**src/rtl/ddr_rd_capture_ctrl_if.sv**
```systemverilog
// Bus between the command scheduler / iddr stage and the DDR read capture sequencer.
interface ddr_rd_capture_ctrl_if #(
  parameter int DW    = 8,
  parameter int BEATS = 4
);
  logic [4:0]            cfg_rl;
  logic                  rd_issue;
  logic [DW-1:0]         d0;
  logic [DW-1:0]         d1;
  logic [2*BEATS*DW-1:0] rd_data;
  logic                  rd_valid;
  logic                  rd_err;
  logic                  busy;

  modport master (output cfg_rl, rd_issue, d0, d1,
                  input  rd_data, rd_valid, rd_err, busy);
  modport slave  (input  cfg_rl, rd_issue, d0, d1,
                  output rd_data, rd_valid, rd_err, busy);
endinterface

```
**src/rtl/ddr_rd_capture_ctrl.sv**
```systemverilog
// Tracks reads through a programmable latency and assembles each BL8 burst
// (BEATS clk beats of d0/d1 byte pairs) into one wide word.
module ddr_rd_capture_ctrl #(
  parameter int DW     = 8,
  parameter int BEATS  = 4,
  parameter int RL_MAX = 31
) (
  input logic                  clk,
  input logic                  rst_n,
  ddr_rd_capture_ctrl_if.slave bus
);
  localparam int RLW = $clog2(RL_MAX + 1);
  localparam int BW  = (BEATS > 1) ? $clog2(BEATS) : 1;
  localparam logic [BW-1:0] LAST = BW'(BEATS - 1);

  typedef enum logic {IDLE, CAPTURE} state_t;

  state_t                          state;
  logic [BW-1:0]                   bc;
  logic [RL_MAX-1:0]               sr;
  logic [RLW-1:0]                  rl_q, rl_eff;
  logic [5:0]                      pending, pending_nxt;
  logic [2*BEATS-1:0][DW-1:0]      shadow, nxt;
  logic                            start, free, cap_en, done, drop;
  logic [BW-1:0]                   cap_idx;

  always_comb begin
    int cr;
    cr = int'(bus.cfg_rl);
    if (cr < 1)           cr = 1;
    else if (cr > RL_MAX) cr = RL_MAX;
    rl_eff = RLW'(cr);
  end

  assign start = sr[rl_q - 1'b1];
  // bc is the beat captured on the previous edge; a new burst may only
  // begin once the final beat of the current one has been taken.
  assign free  = (state == IDLE) || (bc == LAST);

  always_comb begin
    cap_en  = 1'b0;
    cap_idx = '0;
    drop    = 1'b0;
    if (start && free) begin
      cap_en = 1'b1;
    end else if (state == CAPTURE && bc != LAST) begin
      cap_en  = 1'b1;
      cap_idx = bc + 1'b1;
      drop    = start;
    end
    done = cap_en && (cap_idx == LAST);
    nxt  = shadow;
    if (cap_en) begin
      nxt[{cap_idx, 1'b0}] = bus.d0;
      nxt[{cap_idx, 1'b1}] = bus.d1;
    end
  end

  // Retirement is counted when rd_valid/rd_err are seen, so busy covers the
  // cycle in which the result is presented.
  always_comb begin
    int pn;
    pn = int'(pending) + int'(bus.rd_issue) - int'(bus.rd_valid) - int'(bus.rd_err);
    if (pn < 0)       pn = 0;
    else if (pn > 63) pn = 63;
    pending_nxt = 6'(pn);
  end

  always_ff @(posedge clk or negedge rst_n) begin
    if (!rst_n) begin
      state        <= IDLE;
      bc           <= '0;
      sr           <= '0;
      rl_q         <= RLW'(1);
      pending      <= '0;
      shadow       <= '0;
      bus.rd_data  <= '0;
      bus.rd_valid <= 1'b0;
      bus.rd_err   <= 1'b0;
    end else begin
      sr      <= {sr[RL_MAX-2:0], bus.rd_issue};
      pending <= pending_nxt;
      if (pending == '0) rl_q <= rl_eff;
      state <= cap_en ? CAPTURE : IDLE;
      if (cap_en) bc <= cap_idx;
      shadow       <= nxt;
      bus.rd_valid <= done;
      bus.rd_err   <= drop;
      if (done) bus.rd_data <= nxt;
    end
  end

  assign bus.busy = (pending != '0);
endmodule

```
**src/flat_wrapper.sv**
```systemverilog
// flat-port wrapper written by rule: the top's interface ports become plain ports
module ddr_rd_capture_ctrl_flat 
#(
  parameter int DW     = 8,
  parameter int BEATS  = 4,
  parameter int RL_MAX = 31
)
  (clk, rst_n, bus_cfg_rl, bus_rd_issue, bus_d0, bus_d1, bus_rd_data, bus_rd_valid, bus_rd_err, bus_busy);
  ddr_rd_capture_ctrl_if #(.DW(DW), .BEATS(BEATS)) bus_i ();
  input logic clk;
  input logic rst_n;
  input wire logic [$bits(bus_i.cfg_rl)-1:0] bus_cfg_rl;
  input wire logic [$bits(bus_i.rd_issue)-1:0] bus_rd_issue;
  input wire logic [$bits(bus_i.d0)-1:0] bus_d0;
  input wire logic [$bits(bus_i.d1)-1:0] bus_d1;
  output wire logic [$bits(bus_i.rd_data)-1:0] bus_rd_data;
  output wire logic [$bits(bus_i.rd_valid)-1:0] bus_rd_valid;
  output wire logic [$bits(bus_i.rd_err)-1:0] bus_rd_err;
  output wire logic [$bits(bus_i.busy)-1:0] bus_busy;
  assign bus_i.cfg_rl = bus_cfg_rl;
  assign bus_i.rd_issue = bus_rd_issue;
  assign bus_i.d0 = bus_d0;
  assign bus_i.d1 = bus_d1;
  assign bus_rd_data = bus_i.rd_data;
  assign bus_rd_valid = bus_i.rd_valid;
  assign bus_rd_err = bus_i.rd_err;
  assign bus_busy = bus_i.busy;
  ddr_rd_capture_ctrl #(.DW(DW), .BEATS(BEATS), .RL_MAX(RL_MAX)) u_core (.clk(clk), .rst_n(rst_n), .bus(bus_i));
endmodule
```
**config.mk**
```make
export PLATFORM = ihp-sg13g2
export DESIGN_NAME = ddr_rd_capture_ctrl_flat
export DESIGN_NICKNAME = d
export VERILOG_FILES = /design/src/rtl/ddr_rd_capture_ctrl_if.sv /design/src/rtl/ddr_rd_capture_ctrl.sv /design/src/flat_wrapper.sv
export SDC_FILE = /design/constraint.sdc
export NUM_CORES = 1
export LEC_CHECK = 0
export BUFFER_PORTS_ARGS = -buffer_cell sg13g2_buf_1
export CORE_ASPECT_RATIO = 0.8
export CORE_MARGIN = 24
export CORE_UTILIZATION = 40
export DETAILED_ROUTE_END_ITERATION = 10
export PLACE_DENSITY = 0.59
export SLEW_MARGIN = 0
export SYNTH_ARGS = -nofsm -noshare
export SYNTH_HDL_FRONTEND = slang
export SYNTH_SLANG_ARGS = --single-unit
```
**constraint.sdc**
```tcl
create_clock -name clk -period 1.86 [get_ports clk]
set_input_delay 0.372 -clock clk [delete_from_list [all_inputs] [get_ports clk]]
set_output_delay 0.372 -clock clk [all_outputs]
set_load 0.02 [all_outputs]
```
Yosys cells after proc, flatten, opt, wreduce, memory -nomap -nowiden

Cells that the tools add are included.

Register bits after elaboration: 175
Input bits: 24
Output and inout port bits: 67

Equality and inequality tests: 3
Bitwise logic cells: 1
Muxes and demuxes: 19
Reductions and logical operators: 8
Order comparisons: 8
$add $sub $neg: 5

Operator list:

| kind                                                                                 | number |
|---|---|
| 64-bit bitwise mux                                                                   | 2 |
| 64-bit 2-to-1 mux                                                                    | 1 |
| 32-bit by 2-bit subtractor with 32-bit output                                        | 2 |
| 8-bit demux with 2-bit select                                                        | 2 |
| 32-bit by 7-bit > comparator with 1-bit output (second input constant)               | 1 |
| 32-bit by 1-bit < comparator with 1-bit output (second input constant)               | 1 |
| 8-bit 2-to-1 mux                                                                     | 2 |
| 6-bit 2-to-1 mux                                                                     | 2 |
| 3-bit by 4-bit < comparator with 1-bit output (second input constant)                | 2 |
| 6-bit by 1-bit adder with 7-bit output                                               | 1 |
| 3-bit by 1-bit greater-or-equal comparator with 1-bit output (second input constant) | 2 |
| 6-bit zero test                                                                      | 1 |
| 5-bit by 6-bit < comparator with 1-bit output (second input constant)                | 1 |
| 1-bit 2-to-1 mux                                                                     | 6 |
| 6-bit nonzero test                                                                   | 1 |
| 1-bit binary-select mux with 5-bit select                                            | 1 |
| 1-bit logical AND                                                                    | 5 |
| 5-bit by 1-bit < comparator with 1-bit output (second input constant)                | 1 |
| 5-bit 2-to-1 mux                                                                     | 1 |
| 5-bit by 1-bit subtractor with 5-bit output (second input constant)                  | 1 |
| 2-bit == test (second input constant)                                                | 2 |
| 2-bit 2-to-1 mux                                                                     | 2 |
| 2-bit by 1-bit adder with 2-bit output (second input constant)                       | 1 |
| 2-bit != test (second input constant)                                                | 1 |
| other kinds (2)                                                                      | 2 |

Logic depth before layout (Yosys ltp)

Gate-level depths: netlist of the first run.

Depth after elaboration: 12
Gate-level depth with buffers: 11

Worst setup path before layout of the first run

OpenSTA, ideal clock, no wires.

Path type: input -> register
Start point: input port bus_rd_issue
End point: register u_core.pending[2]
Stages: 9
Library setup time: 117 ps
Data arrival time: 1268 ps
Slack: 475 ps
Buffers on the path: 2
Cells stage by stage: buf_1 and4_1 a21oi_1 o21ai_1 nand3b_1 buf_1 nor2_1 o21ai_1 and2_1

Cells in the longest elaborated chain, start to end: 6

Ends and longest elaborated chain:

| what                                                         | RTL line                  | source |
|---|---|---|
| start: declaration                                           | flat_wrapper.sv:13        | `input wire logic [$bits(bus_i.rd_issue)-1:0] bus_rd_issue;` |
| 6-bit by 1-bit adder with 7-bit output *                     | ddr_rd_capture_ctrl.sv:63 | `pn = int'(pending) + int'(bus.rd_issue) - int'(bus.rd_valid) - int'(bus.rd_err);` |
| 32-bit by 2-bit subtractor with 32-bit output * (2 in a row) | ddr_rd_capture_ctrl.sv:63 |  |
| 32-bit by 7-bit > comparator with 1-bit output               | ddr_rd_capture_ctrl.sv:65 | `else if (pn > 63) pn = 63;` |
| 6-bit 2-to-1 mux                                             | ddr_rd_capture_ctrl.sv:65 |  |
| 6-bit 2-to-1 mux *                                           | ddr_rd_capture_ctrl.sv:64 | `if (pn < 0) pn = 0;` |
| via u_core.pending_nxt[2]                                    | ddr_rd_capture_ctrl.sv:22 | `logic [5:0] pending, pending_nxt;` |
| end signal: assignment                                       | ddr_rd_capture_ctrl.sv:82 | `pending <= pending_nxt;` |
| end: declaration                                             | ddr_rd_capture_ctrl.sv:22 |  |

Mark *: on every way through the listed nets, which the timed path passes. The rest lies on a longest branch.
A chain may end at the register's enable or synchronous reset.

==> results.py, run 1 <==
metrics = {
    "floorplanning": {
        "dieArea_um2": 47800,
        "ios": 91,
        "tapCellCount": 0,
        "die_x_um": 238,
        "row_count": 39,
        "initial_utilization_pct": 41.4,
        "dieHeight_um": 200,
        "coreArea_um2": 28000,
    },
    "setup_path": {
        "path_buf_inv": 3,
        "crit_top_cell": "buf_1",
        "critPathCaptureType": "flop",
        "crit_path_max_fanout": 8,
        "r2r-end": "u_core.shadow[14]",
        "crit_required_ns": 2.11,
        "r2r_slack_ns": 0.19,
        "cp.arrival_ns": 1.92,
        "setup.worst_path.class": "flop to flop",
        "reg2reg_depth": 9,
        "critical_path.top_delay_family": "buffers and inverters",
        "cp-startpoint": "u_core.rl_q[1]",
        "cpPeakStageDelay_ns": 0.26,
        "crit_chain": "buf_2 -> buf_1 -> nand3b_1 -> o21ai_1 -> a221oi_1 -> a21o_2 -> nand3_1 -> buf_1 -> mux2_1",
        "start_kind": "flop",
        "cp.depth": 9,
        "r2r_start": "u_core.rl_q[1]",
        "crit_end": "u_core.shadow[14]",
        "cpMaxStageDelayCell": "dfrbpq_1",
    },
    "logic_synthesis": {
        "synth.avg_cell_area_um2": 25.9,
        "ys_types": 34,
        "synth_ff_type": "dfrbpq_1",
        "ys_seq_area_share_pct": 67.1,
        "syn_inst": 448,
        "yosys_warnings": 1,
        "netlist_area_um2": 11600,
        "synth_nets": 472,
        "ys_seq_elements": 159,
    },
    "global_routing": {
        "grt_remaining_overflow": 0,
        "antenna_found_initial": 0,
        "grt_pass1_vias": 4350,
        "grt_pass1_wl_mm": 31.3,
        "grtUsagemetal3_pct": 9.72,
        "grt_max_degree": 17,
        "metal4_usage_pct": 0,
        "grt_use_total_pct": 5.77,
        "busiest_layer": "Metal2",
        "grtUsagemetal2_pct": 13.8,
    },
    "sta": {
        "max_clock_freq_mhz": 599,
        "setup_tns_ns": 0,
        "maxSlewHeadroom_pct": 81.1,
        "drv_fanout": 1,
        "period_needed_ns": 1.67,
        "rsz0062_at_grt": "false",
        "setup_viol": 0,
        "tightest_slew_ns": 0.473,
        "hold_violations": 0,
        "slew_viol_final": 0,
        "finClkSkew_ns": 0.00508,
        "fin_crit_sh_pct": 89.7,
    },
    "place": {
        "portBuffers": 90,
        "gp_congestion": 0.527,
        "placed_cell_area_um2": 12400,
        "dp_cells": 560,
        "hpwl_mm": 15.0,
    },
    "outcome": {
        "status": "finished with violations",
        "violations": "fanout limit",
    },
    "final_layout": {
        "antenna_cells": 0,
        "area_growth_pct": 19.5,
        "num-fill-cells": 1511,
        "mostFrequentLayoutCells": "dfrbpq_1, buf_1, mux2_1, buf_8, o21ai_1",
        "final_area_um2": 13900,
        "fin_nets": 635,
        "instances_no_fill": 610,
        "layout-drive-gt1-share_pct": 11.1,
        "register_area_um2": 7790,
        "final_common_cell": "dfrbpq_1",
        "multi_input_area_um2": 3410,
        "fin_util_pct": 49.5,
    },
    "clock_network": {
        "cts_htree_levels": 5,
        "clock_sinks": 159,
        "ctsResizeCount": 0,
        "holdBufCountCts": 0,
        "cts_setup_buffers": 0,
        "cts_root_buf": "buf_8",
        "clock_path_buffers": 3,
        "cts_buffers": 49,
        "clk_pin_slew_ns": 0.03,
        "clock_latency_ns": 0.37,
        "cts_tree": "built",
    },
    "routing": {
        "route.detailed.drc": 0,
        "post_drt_wl_per_cell_um": 33.0,
        "drt-total-wl_mm": 20.2,
        "ant_nets": 0,
        "vias_per_cell": 6.42,
        "num_vias": 3917,
        "drt-initial-drc-count": 250,
        "drt_first_pass_iters": 4,
    },
    "power_and_ir_drop": {
        "leakage_uw": 0.994,
        "ir_worst_vdd_mv": 18.4,
        "powerDensity_nw_per_um2": 1030,
    },
    "job": {
        "drv_cap": 0,
    },
    "worst_hold_path": {
        "hold_path.class": "primary input to flop",
    },
}
[worst min path at each step]
stage / startpoint / end / slack [ns] / cells after the start
2_1_floorplan: u_core.sr[17] / u_core.sr[18] / 0.19 / 0
3_3_place_gp: u_core.sr[29] / u_core.sr[30] / 0.19 / 0
3_5_place_dp: u_core.sr[21] / u_core.sr[22] / 0.20 / 0
4_1_cts: bus_rd_issue / u_core.sr[0] / 0.17 / 1
5_1_grt: bus_rd_issue / u_core.sr[0] / 0.17 / 1
6_report: bus_rd_issue / u_core.sr[0] / 0.19 / 1
[stage by stage]
| step | setup WS, ns | power, uW | hold WS, ns |
|---|---|---|---|
| 2_1_floorplan | 0.475 | 9880 | 0.191 |
| 3_3_place_gp | 0.302 | 10700 | 0.193 |
| 3_5_place_dp | 0.202 | 10800 | 0.197 |
| 4_1_cts | 0.190 | 14500 | 0.171 |
| 5_1_grt | 0.0546 | 15000 | 0.172 |
| 6_report | 0.192 | 14400 | 0.187 |
[flip-flops by register name (all words and copies together) (netlist names)]
register             count
u_core.bus.rd_data      64
u_core.shadow           48
u_core.sr               31
u_core.pending           6
u_core.rl_q              5
u_core.bc                2
u_core.bus.rd_err        1
u_core.bus.rd_valid      1
u_core.state             1
[cell usage after synthesis, types with 6 or more instances]
library cell	number	area (um2)
a21oi_1	9	81.6
a22oi_1	8	86.8
buf_1	23	167
dfrbpq_1	159	7790
inv_1	13	70.8
mux2_1	116	2100
nand2_1	14	102
nand2b_1	10	90.7
nand3_1	7	63.5
nor2_1	15	109
nor3_1	6	54.4
o21ai_1	18	163
[layout make-up]
type	count	area share, %
Inverter	14	0.562
Clock buffer	49	10.8
Multi-Input combinational cell	244	24.6
Timing Repair Buffer	143	7.89
Sequential cell	159	56.1
Clock inverter	1	0.0392
[power breakdown]
group	switching, uW	internal [uW]	total, uW
Clock	1110	2550	3660
Sequential	505	6590	7100
Combinational	1740	1860	3600
[routing by layer]
layer / wire length [um] / up-vias
Metal3: 9470 / 35
Metal2: 10600 / 1838
Metal4: 133 / 0
Metal5: 0 / -
Metal1: - / 2044
[cell families after synthesis]
family          count (synthesis)  share of synthesized area [%]
compound gates                 45                           4.04
xor+xnor                        6                          0.750
buf+inv                        45                           3.56
flops                         159                           67.1
mux                           118                           18.8
simple gates                   75                           5.78
Power figures use the tool's default switching activity.
==> inputs of run 2 (changes only) <==
CORE_UTILIZATION = 30   (was 40)
PLACE_DENSITY = 0.46   (was 0.59)
==> run 2 against run 1 <==
- the run still ends with fanout limit unresolved
- sequential power is essentially flat
- core utilization shrank 12 points
- global-route usage shrank 0.97 points
- sequential cell count is the same
- count of clock-buffer cells in the layout is the same
- worst hold slack lost 0.0021 ns
- combinational power is essentially flat
- sequential share of layout area shrank 0.080 points
- critical path type unchanged
- largest cell class unchanged
- largest power group unchanged
==> results.py, run 2 (synthesized netlist as in run 1, its figures left out) <==
metrics = {
    "floorplanning": {
        "coreArea_um2": 37400,
        "initial_utilization_pct": 31.1,
        "tapCellCount": 0,
        "row_count": 45,
        "dieHeight_um": 224,
        "dieArea_um2": 60000,
        "die_x_um": 268,
        "ios": 91,
    },
    "global_routing": {
        "grt_max_degree": 17,
        "grt_use_total_pct": 4.80,
        "grt_remaining_overflow": 0,
        "grtUsagemetal3_pct": 8.12,
        "busiest_layer": "Metal2",
        "metal4_usage_pct": 0,
        "grtUsagemetal2_pct": 11.4,
        "grt_pass1_wl_mm": 32.7,
        "grt_pass1_vias": 4381,
        "antenna_found_initial": 0,
    },
    "setup_path": {
        "critPathCaptureType": "flop",
        "crit_required_ns": 2.11,
        "path_buf_inv": 2,
        "critical_path.top_delay_family": "simple AND/OR/NAND/NOR gates",
        "cpPeakStageDelay_ns": 0.26,
        "crit_top_cell": "nand3_1",
        "crit_path_max_fanout": 8,
        "cpMaxStageDelayCell": "dfrbpq_1",
        "start_kind": "flop",
        "cp.arrival_ns": 1.90,
        "setup.worst_path.class": "flop to flop",
        "crit_chain": "buf_1 -> nand2_1 -> nand4_1 -> nand3_1 -> a221oi_1 -> a21o_2 -> nand3_1 -> buf_2 -> mux2_1",
    },
    "clock_network": {
        "clock_path_buffers": 3,
        "cts_htree_levels": 5,
        "holdBufCountCts": 0,
        "clk_pin_slew_ns": 0.03,
        "clock_sinks": 159,
        "cts_setup_buffers": 0,
        "cts_buffers": 49,
        "cts_root_buf": "buf_8",
        "cts_tree": "built",
        "clock_latency_ns": 0.37,
        "ctsResizeCount": 0,
    },
    "final_layout": {
        "instances_no_fill": 617,
        "fin_nets": 642,
        "area_growth_pct": 19.7,
        "mostFrequentLayoutCells": "dfrbpq_1, buf_1, mux2_1, buf_8, o21ai_1",
        "largest_reg_flops": 64,
        "final_common_cell": "dfrbpq_1",
        "antenna_cells": 0,
        "registers.top_by_ff_count": "u_core.bus.rd_data",
        "top_regs": "u_core.bus.rd_data x64, u_core.shadow x48, u_core.sr x31",
        "layout-drive-gt1-share_pct": 9.72,
    },
    "place": {
        "gp_congestion": 0.511,
        "portBuffers": 90,
        "hpwl_mm": 15.8,
        "dp_cells": 567,
    },
    "routing": {
        "drt-total-wl_mm": 21.1,
        "drt_first_pass_iters": 4,
        "route.detailed.drc": 0,
        "drt-initial-drc-count": 169,
        "post_drt_wl_per_cell_um": 34.1,
        "num_vias": 3850,
        "ant_nets": 0,
        "vias_per_cell": 6.24,
    },
    "power_and_ir_drop": {
        "powerDensity_nw_per_um2": 1030,
        "ir_worst_vdd_mv": 8.42,
        "leakage_uw": 1.57,
        "finalPower_uw": 14400,
    },
    "sta": {
        "rsz0062_at_grt": "false",
        "finClkSkew_ns": 0.00808,
        "max_clock_freq_mhz": 604,
        "slew_viol_final": 0,
        "setup_tns_ns": 0,
        "hold_violations": 0,
        "setup_viol": 0,
        "fin_crit_sh_pct": 88.9,
        "drv_fanout": 1,
        "tightest_slew_ns": 0.510,
        "period_needed_ns": 1.65,
        "hold_slack_ns": 0.185,
        "maxSlewHeadroom_pct": 79.7,
    },
    "job": {
        "drv_cap": 0,
    },
    "worst_hold_path": {
        "hold_path.class": "primary input to flop",
    },
    "outcome": {
        "violations": "fanout limit",
        "status": "finished with violations",
    },
}
[run 2: area by class of cell]
| cell class | instances | area [um2] |
|---|---|---|
| clock inverter | 1 | 5.44 |
| inverter | 14 | 78.0 |
| sequential | 159 | 7790 |
| fill | 2269 | 23500 |
| timing repair buffer | 150 | 1120 |
| clock buffer | 49 | 1500 |
| multi-input combinational | 244 | 3410 |
[run 2: per-stage QoR]
step	util, %	setup slack, ns	instance area (um2)
floorplan	-	0.475	11600
global placement	33.1	0.265	12400
detailed placement	33.1	0.158	12400
CTS	37.2	0.160	13900
global route	37.2	0.00983	13900
finish	37.2	0.206	13900
[run 2: layer usage]
metal,wire [um],part of all wire [%],vias up
Metal1,-,-,2045
Metal2,11200,53,1780
Metal3,9810,47,25
Metal4,87,0.41,0
Metal5,0,0,-
[run 2: path summary, 6_finish.rpt]
path	startpoint	end	slack, ns	cells after the start
worst max-delay path	u_core.rl_q[1]	u_core.shadow[14]	0.21	9
worst min-delay path	bus_rd_issue	u_core.sr[0]	0.19	1
worst max register to register	u_core.rl_q[1]	u_core.shadow[14]	0.21	9
worst min register to register	u_core.sr[28]	u_core.sr[29]	0.20	0
max in group asynchronous	rst_n	u_core.rl_q[2]	0.95	5
min in group asynchronous	rst_n	u_core.pending[1]	0.25	1
[run 2: where the power goes]
group / switching (uW) / internal (uW) / total (uW)
Sequential: 527 / 6590 / 7120
Combinational: 1740 / 1870 / 3600
Clock: 1100 / 2550 / 3650
[run 2: worst reg2reg max path, stage by stage, from the launching register on]
cell      delay [ns]
dfrbpq_1        0.26
buf_1           0.18
nand2_1         0.07
nand4_1         0.06
nand3_1         0.08
a221oi_1        0.17
a21o_2          0.12
nand3_1         0.21
buf_2           0.22
mux2_1          0.16
==> inputs of run 3 (changes only) <==
GPL_TIMING_DRIVEN = 0   (was default)
SETUP_SLACK_MARGIN = 0.3   (was default)
==> run 3 against run 2 <==
- the flow still finishes with violations (fanout limit)
- die area is the same
- total power is 4.9% higher
- register-to-register slack gained 0.14 ns
- core utilization rose by 1.3 points
- global-route usage grew 0.33 points
- wire length up 7.6%
- maximum frequency up 9.5%
- critical endpoint unchanged
- largest cell class unchanged
- largest power group unchanged
- highest routed layer unchanged
==> results.py, run 3 (synthesized netlist as in run 1, its figures left out) <==
metrics = {
    "final_layout": {
        "fin_nets": 664,
        "largest_reg_flops": 64,
        "area_growth_pct": 23.7,
        "final_area_um2": 14400,
        "num-fill-cells": 2235,
        "top_regs": "u_core.bus.rd_data x64, u_core.shadow x48, u_core.sr x31",
        "layout-drive-gt1-share_pct": 13.5,
        "register_area_um2": 7790,
        "instances_no_fill": 639,
        "mostFrequentLayoutCells": "dfrbpq_1, buf_1, mux2_1, buf_8, buf_16",
        "multi_input_area_um2": 3440,
        "registers.top_by_ff_count": "u_core.bus.rd_data",
        "antenna_cells": 0,
        "final_common_cell": "dfrbpq_1",
    },
    "clock_network": {
        "clock_latency_ns": 0.37,
        "cts_buffers": 49,
        "clock_sinks": 159,
        "holdBufCountCts": 0,
        "clock_path_buffers": 3,
        "cts_htree_levels": 5,
        "cts_tree": "built",
        "cts_root_buf": "buf_8",
        "clk_pin_slew_ns": 0.03,
    },
    "job": {
        "drv_cap": 0,
    },
    "setup_path": {
        "start_kind": "flop",
        "crit_path_max_fanout": 8,
        "setup.worst_path.class": "flop to flop",
        "cp.arrival_ns": 1.75,
        "crit_required_ns": 2.10,
        "reg2reg_depth": 13,
        "critPathCaptureType": "flop",
    },
    "global_routing": {
        "grt_pass1_vias": 4487,
        "grt_remaining_overflow": 0,
        "grt_max_degree": 17,
        "grt_pass1_wl_mm": 34.5,
        "grt_use_total_pct": 5.13,
        "antenna_found_initial": 0,
    },
    "sta": {
        "period_needed_ns": 1.51,
        "max_clock_freq_mhz": 662,
        "setup_viol": 0,
        "drv_fanout": 1,
        "setup_tns_ns": 0,
        "rsz0062_at_grt": "true",
        "slew_viol_final": 0,
        "tightest_slew_ns": 0.278,
        "finClkSkew_ns": 0.00478,
        "layout_setup_ws_ns": 0.349,
        "fin_crit_sh_pct": 81.2,
        "hold_slack_ns": 0.112,
        "hold_violations": 0,
        "maxSlewHeadroom_pct": 88.9,
    },
    "floorplanning": {
        "die_x_um": 268,
        "dieHeight_um": 224,
        "dieArea_um2": 60000,
        "row_count": 45,
        "tapCellCount": 0,
        "initial_utilization_pct": 31.1,
        "coreArea_um2": 37400,
        "ios": 91,
    },
    "outcome": {
        "status": "finished with violations",
        "violations": "fanout limit",
    },
    "routing": {
        "route.detailed.drc": 0,
        "drt-initial-drc-count": 145,
        "ant_nets": 0,
        "vias_per_cell": 6.13,
        "drt_first_pass_iters": 4,
        "drt-total-wl_mm": 22.7,
        "num_vias": 3919,
        "post_drt_wl_per_cell_um": 35.5,
    },
    "power_and_ir_drop": {
        "leakage_uw": 1.55,
        "swShare_pct": 23.7,
        "power.internal_uw": 11500,
        "pwr-share-seq_pct": 46.6,
        "comb_power_share_pct": 29.1,
        "switchingPower_uw": 3570,
        "powerDensity_nw_per_um2": 1050,
        "clkPwrFrac_pct": 24.3,
        "ir_worst_vdd_mv": 6.84,
    },
    "worst_hold_path": {
        "whs_path_depth": 1,
        "hold_path.class": "primary input to flop",
    },
    "place": {
        "pre_cts_ws_ns": -0.159,
        "dp_cells": 579,
        "portBuffers": 90,
        "placed_cell_area_um2": 12600,
        "hpwl_mm": 16.9,
        "gp_congestion": 0.512,
    },
}
run 3: cell count changes in the layout (fill, tap and decap cells not counted), sizes merged:
| cell | delta |
|---|---|
| buf | +22 |
run 3: layout make-up:
class | count | area share (%)
Buffer | 31 | 2.63
Inverter | 14 | 0.568
Timing Repair Buffer | 141 | 8.16
Sequential cell | 159 | 54.2
Multi-Input combinational cell | 244 | 23.9
Clock inverter | 1 | 0.0379
Clock buffer | 49 | 10.5
run 3: worst paths after layout:
path	startpoint	endpoint	slack, ns
worst max register to register	u_core.rl_q[1]	u_core.shadow[14]	0.35
worst min-delay path	bus_rd_issue	u_core.sr[0]	0.11
worst max-delay path	u_core.rl_q[1]	u_core.shadow[14]	0.35
worst min register to register	u_core.sr[13]	u_core.sr[14]	0.20
max in group asynchronous	rst_n	u_core.bus.rd_data[37]	0.64
min in group asynchronous	rst_n	u_core.shadow[37]	0.64
run 3: power by group through the flow:
stage | combinational, uW | sequential [uW] | clock [uW]
2_1_floorplan | 2540 | 7340 | 0
3_3_place_gp | 4000 | 7110 | 0
3_5_place_dp | 4120 | 7070 | 0
4_1_cts | 4310 | 7050 | 3720
5_1_grt | 4800 | 7150 | 3880
6_report | 4380 | 7020 | 3670
run 3: repair_timing:
item / in CTS / in global routing
gates resized for setup: 17 / 20
hold endpoints to repair: 0 / 0
pin swaps: 3 / 6
setup buffers: 6 / 4
setup endpoints to repair: 29 / 67
run 3: stage by stage:
stage               total power, uW  util, %
floorplan                      9880        -
global placement              11100     32.8
detailed placement            11200     33.6
CTS                           15100     38.0
global route                  15800     38.4
finish                        15100     38.4
run 3: metal layers:
metal | vias to the layer above | wire (um) | global-route usage, %
Metal1 | 2096 | - | -
Metal2 | 1797 | 11800 | 11.9
Metal3 | 26 | 10800 | 8.84
Metal4 | 0 | 114 | 0.00710
Metal5 | - | 0 | 0
run 3: worst max-delay path: stages, from the launching register on:
cell	delay [ns]
dfrbpq_2	0.18
buf_8	0.08
buf_16	0.07
buf_16	0.07
nand2_2	0.04
nand4_1	0.05
nand3_1	0.09
a221oi_1	0.18
a21o_2	0.12
nand3_1	0.11
buf_8	0.11
buf_16	0.07
buf_16	0.07
mux2_1	0.13
